--- src/rtl/sqrt_pipe_collector.sv ---
`default_nettype none
// +----------------------------------------------------------------------------+
// | sqrt_pipe_collector: packs Stage-4 sqrt tokens into a result FIFO and      |
// | stalls the whole pipeline when the FIFO cannot take the outgoing token.    |
// | Revision: 1.0                                                              |
// +----------------------------------------------------------------------------+
module sqrt_pipe_collector #(
  parameter int DEPTH = 4,
  parameter int CNT_W = 16
) (
  input  logic             clk,
  input  logic             rst,
  input  logic             en_i,
  output logic             en_pipe_o,
  input  logic             S4_ready_i,
  input  logic [12:0]      S4_square_sum_i,
  input  logic             S4_Co_square_i,
  input  logic [3:0]       S4_A_high_i,
  input  logic [3:0]       S4_B_high_i,
  output logic             res_valid_o,
  input  logic             res_ready_i,
  output logic [12:0]      res_square_sum_o,
  output logic             res_Co_square_o,
  output logic [3:0]       res_A_high_o,
  output logic [3:0]       res_B_high_o,
  output logic             full_o,
  output logic [CNT_W-1:0] res_count_o
);

  localparam int AW = $clog2(DEPTH);
  localparam int WORD_W = 22;
  localparam logic [AW:0] C_FULL = (AW+1)'(DEPTH);

  logic [WORD_W-1:0] mem_q [DEPTH];
  logic [AW-1:0]     wr_ptr_q, wr_ptr_d;
  logic [AW-1:0]     rd_ptr_q, rd_ptr_d;
  logic [AW:0]       count_q, count_d;
  logic [CNT_W-1:0]  res_count_q, res_count_d;
  logic              push, pop;
  logic [WORD_W-1:0] wr_word, rd_word;

  assign res_valid_o = (count_q != '0);
  assign full_o      = (count_q == C_FULL);
  assign pop         = res_valid_o & res_ready_i;
  // A pop frees a slot this very edge, so a full FIFO can still accept.
  assign en_pipe_o   = en_i & (~full_o | pop);
  assign push        = en_pipe_o & S4_ready_i;

  assign wr_word = {S4_Co_square_i, S4_square_sum_i, S4_A_high_i, S4_B_high_i};
  assign rd_word = mem_q[rd_ptr_q];

  assign res_Co_square_o  = rd_word[21];
  assign res_square_sum_o = rd_word[20:8];
  assign res_A_high_o     = rd_word[7:4];
  assign res_B_high_o     = rd_word[3:0];
  assign res_count_o      = res_count_q;

  always_comb begin
    wr_ptr_d    = push ? wr_ptr_q + AW'(1) : wr_ptr_q;
    rd_ptr_d    = pop ? rd_ptr_q + AW'(1) : rd_ptr_q;
    res_count_d = pop ? res_count_q + CNT_W'(1) : res_count_q;
    count_d     = count_q;
    case ({push, pop})
      2'b10:   count_d = count_q + (AW+1)'(1);
      2'b01:   count_d = count_q - (AW+1)'(1);
      default: count_d = count_q;
    endcase
  end

  always_ff @(posedge clk) begin
    if (rst) begin
      wr_ptr_q    <= '0;
      rd_ptr_q    <= '0;
      count_q     <= '0;
      res_count_q <= '0;
    end else begin
      wr_ptr_q    <= wr_ptr_d;
      rd_ptr_q    <= rd_ptr_d;
      count_q     <= count_d;
      res_count_q <= res_count_d;
    end
  end

  // Storage is not reset; occupancy alone decides what is valid.
  always_ff @(posedge clk) begin
    if (push) begin
      mem_q[wr_ptr_q] <= wr_word;
    end
  end

endmodule
`default_nettype wire

--- config.mk ---
export PLATFORM = asap7
export DESIGN_NAME = sqrt_pipe_collector
export DESIGN_NICKNAME = d
export VERILOG_FILES = /design/src/rtl/sqrt_pipe_collector.sv
export SDC_FILE = /design/constraint.sdc
export NUM_CORES = 1
export LEC_CHECK = 0
export ABC_CLOCK_PERIOD_IN_PS = 250
export BUFFER_PORTS_ARGS = -buffer_cell BUFx2_ASAP7_75t_R
export CORE_MARGIN = 2
export CORE_UTILIZATION = 59
export CORNER = BC
export DETAILED_ROUTE_END_ITERATION = 12
export PLACE_DENSITY = 0.86
export SLEW_MARGIN = 15
export SYNTH_ARGS = -nofsm -noshare
export SYNTH_HDL_FRONTEND = slang
export SYNTH_SLANG_ARGS = --single-unit
--- constraint.sdc ---
# times in ps, capacitances in fF
create_clock -name clk -period 250 [get_ports clk]
set_clock_uncertainty 15 [all_clocks]
set_input_delay 50 -clock clk [delete_from_list [all_inputs] [get_ports clk]]
set_output_delay 50 -clock clk [all_outputs]
set_load 3 [all_outputs]
==> results of run 1 <==
[synth_stat cells]
cell type / instances / area [um^2]
OA21x2: 26 / 2.65
INVx2: 1 / 0.0583
OR2x2: 4 / 0.350
OR3x1: 8 / 0.700
NAND2x1: 49 / 4.29
AND4x1: 1 / 0.102
DFFHQNx1: 113 / 33.0
AOI21x1: 2 / 0.233
OAI21x1: 12 / 1.40
NAND2x2: 2 / 0.292
BUFx3: 11 / 0.962
AND2x2: 8 / 0.700
OR4x1: 5 / 0.510
AO221x1: 1 / 0.146
AO21x1: 112 / 9.80
BUFx2: 26 / 1.90
XNOR2x2: 4 / 0.642
NOR2x1: 54 / 4.72
INVx1: 87 / 3.81
BUFx6f: 1 / 0.146
BUFx4f: 8 / 0.933
AND3x1: 55 / 4.81
XOR2x2: 1 / 0.160
OR5x1: 4 / 0.467
AND3x2: 1 / 0.102
OA211x2: 30 / 3.50
[worst paths after layout]
path         slack, ps       startpoint             endpoint  cells after the start
max reg2reg         28   res_count_o[7]      res_count_o[12]                      4
min reg2reg         25  res_count_o[14]      res_count_o[14]                      1
min                  2   S4_A_high_i[1]          mem_q[0][5]                      3
max                -30             flop  res_square_sum_o[2]                      5
[logic make-up (layout without fill, tap and decap cells)]
kind of cell	count (synthesis)	count (layout)	share of synthesized area
AND/OR/NAND/NOR	191	191	0.223
AO/OA/AOI/OAI	183	183	0.232
buffers and inverters	134	232	0.102
flip-flops	113	113	0.432
XOR/XNOR	5	5	0.0105
[flip-flops by register name, summed over array words and instances (netlist names), named ones only]
name,cells
wr_ptr_q,2
mem_q,88
count_q,3
res_count_o,16
rd_ptr_q,2
[final cells by class]
| class | count | area, um^2 |
|---|---|---|
| flip-flops and latches | 113 | 33.0 |
| multi-input cells | 379 | 35.8 |
| clock inverters | 7 | 0.598 |
| clock buffers | 25 | 5.77 |
| fillers | 580 | 33.7 |
| repair buffers | 112 | 9.80 |
| well taps | 82 | 2.39 |
| inverters | 88 | 3.86 |
[per-layer routing]
metal	vias up	GRT usage	wire (um)
M1	2228	-	-
M2	2886	0.172	544
M3	369	0.165	750
M4	49	0.0364	190
M5	0	0.0261	56
M6	0	0	0
M7	-	0	0
[through the flow]
| stage | cells | setup TNS, ps | hold WS [ps] |
|---|---|---|---|
| final | 806 | -583 | 1.62 |
| after global routing | 806 | -702 | 0.210 |
| after CTS | 805 | -545 | 0.204 |
| after detailed placement | 743 | 0 | 23.6 |
| after global placement | 743 | 0 | 23.7 |
| after floorplan | 626 | 0 | 22.0 |
[critical path, cell delays in order (launching register included)]
cell	delay, ps
DFFHQNx2	47
BUFx3	19
BUFx10	22
OA211x2	26
AO21x1	17
BUFx3	15
[report_power, final]
part / total [mW] / switching [mW] / internal (mW)
clock network: 0.993 / 0.318 / 0.675
logic: 0.525 / 0.228 / 0.297
registers: 0.957 / 0.0789 / 0.878
[timing repair]
action / CTS / global route
setup buffers: 2 / 0
gates cloned: 5 / 0
hold buffers: 23 / 1
gates resized for setup: 31 / 5
hold endpoints to repair: 62 / 1
setup endpoints to repair: 23 / 24
==> out/results.ini, run 1 <==
[outcome]
status=finished, violations left
violations=negative setup slack

[sta]
clock.fmax_mhz=3570
hold_viol_final=0
post-route-period-util=1.12
slew_headroom=0.773
setup_viol=22
rsz0062_at_grt=yes
fin_ws_ps=-30.1
finalMaxSlewViolations=0
tightest_slew_ps=72.6
period_minus_slack_ps=280

[cells_and_area]
n_antenna_cell=0
final_cell_area_um2=91.2
mostFrequentLayoutCells=AO21x1, DFFHQNx1, INVx1, BUFx2, AND3x1
final_net_count=738
drive_above_1_share=0.312
utilization=0.730
area_growth_pct=19.5
mostFrequentLayoutCell=AO21x1

[die]
dieArea_um2=236
core_um2=125
die_width_um=15.4
initial_core_util=0.611
rows=41
die_y_um=15.4
pin_count=68

[setup_path]
worstPathRequired_ps=185
crit_fanout=26
cp.arrival_ps=215
start_kind=flop
path_class=reg -> out
cp-end-kind=output port

[global_route]
grt_pass1_wl_mm=2.51
grt_pass1_vias=5275
grt_max_degree=27
grt_overflow_total=0
grt_usage=0.0821

[yosys]
yosysUniqueCellTypes=26
synth_area_um2=76.3
ys_seq_elements=113
yosysSeqAreaShare=0.432
syn-num-nets=653
synth_cells=626
synth-warning-count=1
postSynthAreaPerCell_um2=0.122

[clocking]
clkTransAtPathRegs_ps=12
clock-root-buffer=BUFx4
clk_latency_ps=63
cts_buffers=17
cts_sinks=113
htreeDepth=4
cts_tree=built
clk_path_buf_depth=2

[routing]
ant_nets=0
drc=0
routed_wl_mm=1.54
wl_per_cell_um=1.91
via_count=5532
drtIter0Drc=193
via_per_inst=6.86
firstDrtPassIters=3

[power]
p_leak_nw=59.3
peakVddDrop_mv=16.9
powerDensity_mw_per_mm2=27100
total_power_mw=2.47

[worst_hold_path]
worstHoldPathType=in -> reg

[placement]
io_buffer_count=67
dp_slack_ps=23.1
placement.cell_area_um2=81.2
hpwl_mm=1.02
gp_congestion=0.571

[flow_run]
cap_violations=0

No activity file was read; power rests on OpenSTA's default activity.
==> run 2, diff against run 1 <==
Settings changed: ABC_AREA set to 1.
==> run 2 against run 1 <==
The flow still finishes with violations (negative setup slack). Maximum frequency is 5.2% higher. Non-clock buffer count is 2 higher. Flip-flop and latch count stayed put. Wire length is 8.3% lower. Via count is 6.7% lower. Combinational power is 20% higher. Power is 2.7% higher. Register-to-register slack worse by 8 ps. Count of clock-buffer cells in the layout is 1 higher. Synthesized cell count is 11% lower. Critical endpoint is now res_B_high_o[3]. Highest routed layer unchanged.
==> out/results.ini, run 2 <==
[outcome]
status=finished, violations left
violations=negative setup slack

[die]
die_width_um=15.3  ; -0.22%
dieArea_um2=235  ; -0.44%
core_um2=125  ; unchanged
die_y_um=15.3  ; -0.22%
pin_count=68  ; unchanged
rows=41  ; unchanged
initial_core_util=0.607  ; -0.00373

[yosys]
synth_top_area_share=0.434  ; +0.00266
synth-warning-count=1  ; unchanged
syn-num-nets=584  ; -11%
synth_area_leaders=DFFHQNx1, AO21x1, OAI21x1
synth_top_area_cell=DFFHQNx1
synth_area_um2=75.9  ; -0.61%
ys.flop_type=DFFHQNx1
synthAdderAreaFrac=0  ; unchanged
synthSimpleGateAreaFrac=0.223  ; about the same
yosysUniqueCellTypes=25  ; -3.8%
synth-compound-area-share=0.279  ; +0.0472
synth_cells=557  ; -11%
ys_seq_elements=113  ; unchanged
synth_common_cells=DFFHQNx1, AO21x1, NAND2x1
yosysMostFrequentCell=DFFHQNx1
async_flop_share=0  ; unchanged
synth_comb_area_leader=compound AO/OA/AOI/OAI gates
yosysSeqAreaShare=0.434  ; +0.00266
synthXorXnorAreaFrac=0.00211  ; -0.00839
postSynthAreaPerCell_um2=0.136  ; +12%

[sta]
finalMaxSlewViolations=0  ; unchanged
slew_headroom=0.714  ; -0.0590
fin_ws_ps=-16.1  ; +14.0 ps
setup_viol=22  ; unchanged
setup-tns-final_ps=-317  ; +266 ps
clock.fmax_mhz=3760  ; +5.2%
hold_viol_final=0  ; unchanged
rsz0062_at_grt=yes
post-route-period-util=1.06  ; -0.0558
period_minus_slack_ps=266  ; -14.0 ps
tightest_slew_ps=91.5  ; +18.9 ps

[cells_and_area]
area_growth_pct=18.7
largest_reg_flops=88  ; unchanged
largest_register=mem_q
fill_cells=593  ; +2.2%
n_antenna_cell=0  ; unchanged
drive_above_1_share=0.280  ; -0.0326
mostFrequentLayoutCells=DFFHQNx1, AO21x1, BUFx2, NAND2x1, NOR2x1
utilization=0.721  ; -0.00945
final_net_count=683  ; -7.5%
mostFrequentLayoutCell=DFFHQNx1
final_cell_area_um2=90.0  ; -1.3%

[flow_run]
cap_violations=0  ; unchanged

[setup_path]
reg2reg_depth=10  ; +6
crit_fanout=6  ; -77%
worstPathRequired_ps=185  ; about the same
cp-end-kind=output port
cp.arrival_ps=201  ; -14 ps
start_kind=flop
path_class=reg -> out

[clocking]
htreeDepth=4  ; unchanged
clock-root-buffer=BUFx4
cts_buffers=17  ; unchanged
clk_latency_ps=61  ; -3 ps
clk_path_buf_depth=2  ; unchanged
clkTransAtPathRegs_ps=11  ; about the same
cts_sinks=113  ; unchanged
cts_tree=built
cts_setup_buffers=0  ; -2

[routing]
m2_length_um=499  ; -8.3%
wl_m3_um=723  ; -3.6%
via_per_inst=6.87  ; +0.15%
m4WireLength_um=141  ; -26%
firstDrtPassIters=4  ; +1
wl_per_cell_um=1.88  ; -1.6%
routed.top_layer=M5
via_count=5162  ; -6.7%
routed_wl_mm=1.41  ; -8.3%
ant_nets=0  ; unchanged
drc=0  ; unchanged
drtIter0Drc=114  ; -41%

[global_route]
grt_overflow_total=0  ; unchanged
grt_usage=0.0771  ; -0.00503
grt_pass1_wl_mm=2.35  ; -6.3%
grt_pass1_vias=5076  ; -3.8%
grt_max_degree=45  ; +67%

[placement]
gp_congestion=0.547  ; -4.3%
dp_slack_ps=12.4  ; -10.7 ps
placement.cell_area_um2=82.3  ; +1.3%
io_buffer_count=67  ; unchanged
hpwl_mm=1.01  ; -0.28%

[power]
powerDensity_mw_per_mm2=28200  ; +4.1%
p_leak_nw=56.2  ; -5.2%
peakVddDrop_mv=17.8  ; +5.7%

[worst_hold_path]
worstHoldPathType=in -> reg
holdPathStages=3  ; unchanged

## run 2: timing repair
action | 4_1_cts | 5_1_grt
cloned | 3 | 0
setup endpoints to repair | 22 | 22
endpoints found under the hold margin | 91 | 0
gates resized for setup | 23 | 1
hold buffers | 23 | 0
pin swaps | 8 | 3
## run 2: final timing paths
check,startpoint,endpoint,slack (ps)
max reg2reg,count_q[2],mem_q[2][2],21
min reg2reg,mem_q[0][14],mem_q[0][14],20
max,flop,res_B_high_o[3],-16
min,rst,res_count_o[8],5
## run 2: area by class of cell
type                            count  area [um^2]  area share
Clock inverter                      6        0.437     0.00486
Clock buffer                       26         5.00      0.0555
Timing Repair Buffer              114         9.55       0.106
Inverter                           30         1.39      0.0154
Tap cell                           82         2.39      0.0266
Sequential cell                   113         33.0       0.366
Multi-Input combinational cell    380         38.3       0.426
## run 2: power breakdown
part           leakage [nW]  switching, mW  internal (mW)
clock                  4.99          0.295          0.560
sequential             16.7          0.117          0.938
combinational          34.6          0.328          0.304
## run 2: stage by stage
step | hold WS, ps | instances | total power [mW]
4_1_cts | 4.00 | 751 | 2.55
2_1_floorplan | 18.9 | 557 | 1.53
3_3_place_gp | 19.6 | 693 | 1.66
6_report | 5.28 | 751 | 2.54
3_5_place_dp | 19.9 | 693 | 1.68
5_1_grt | 2.90 | 751 | 2.61
## run 2: routing by layer
| metal | up-vias | track usage |
|---|---|---|
| M4 | 50 | 0.0308 |
| M3 | 265 | 0.163 |
| M6 | 0 | 0 |
| M5 | 0 | 0.0261 |
| M7 | - | 0 |
| M1 | 2045 | - |
| M2 | 2802 | 0.155 |
## run 2: critical path, stage by stage (launching register included)
cell and delay, ps:
DFFHQNx1 44, INVx2 15, BUFx3 21, AO21x1 17, AO21x1 17, NAND2x1 8, BUFx2 17
## run 2: cell families after synthesis
| group | count (synthesis) |
|---|---|
| xor+xnor | 1 |
| compound gates | 204 |
| simple gates | 175 |
| buf+inv | 64 |
| flops | 113 |
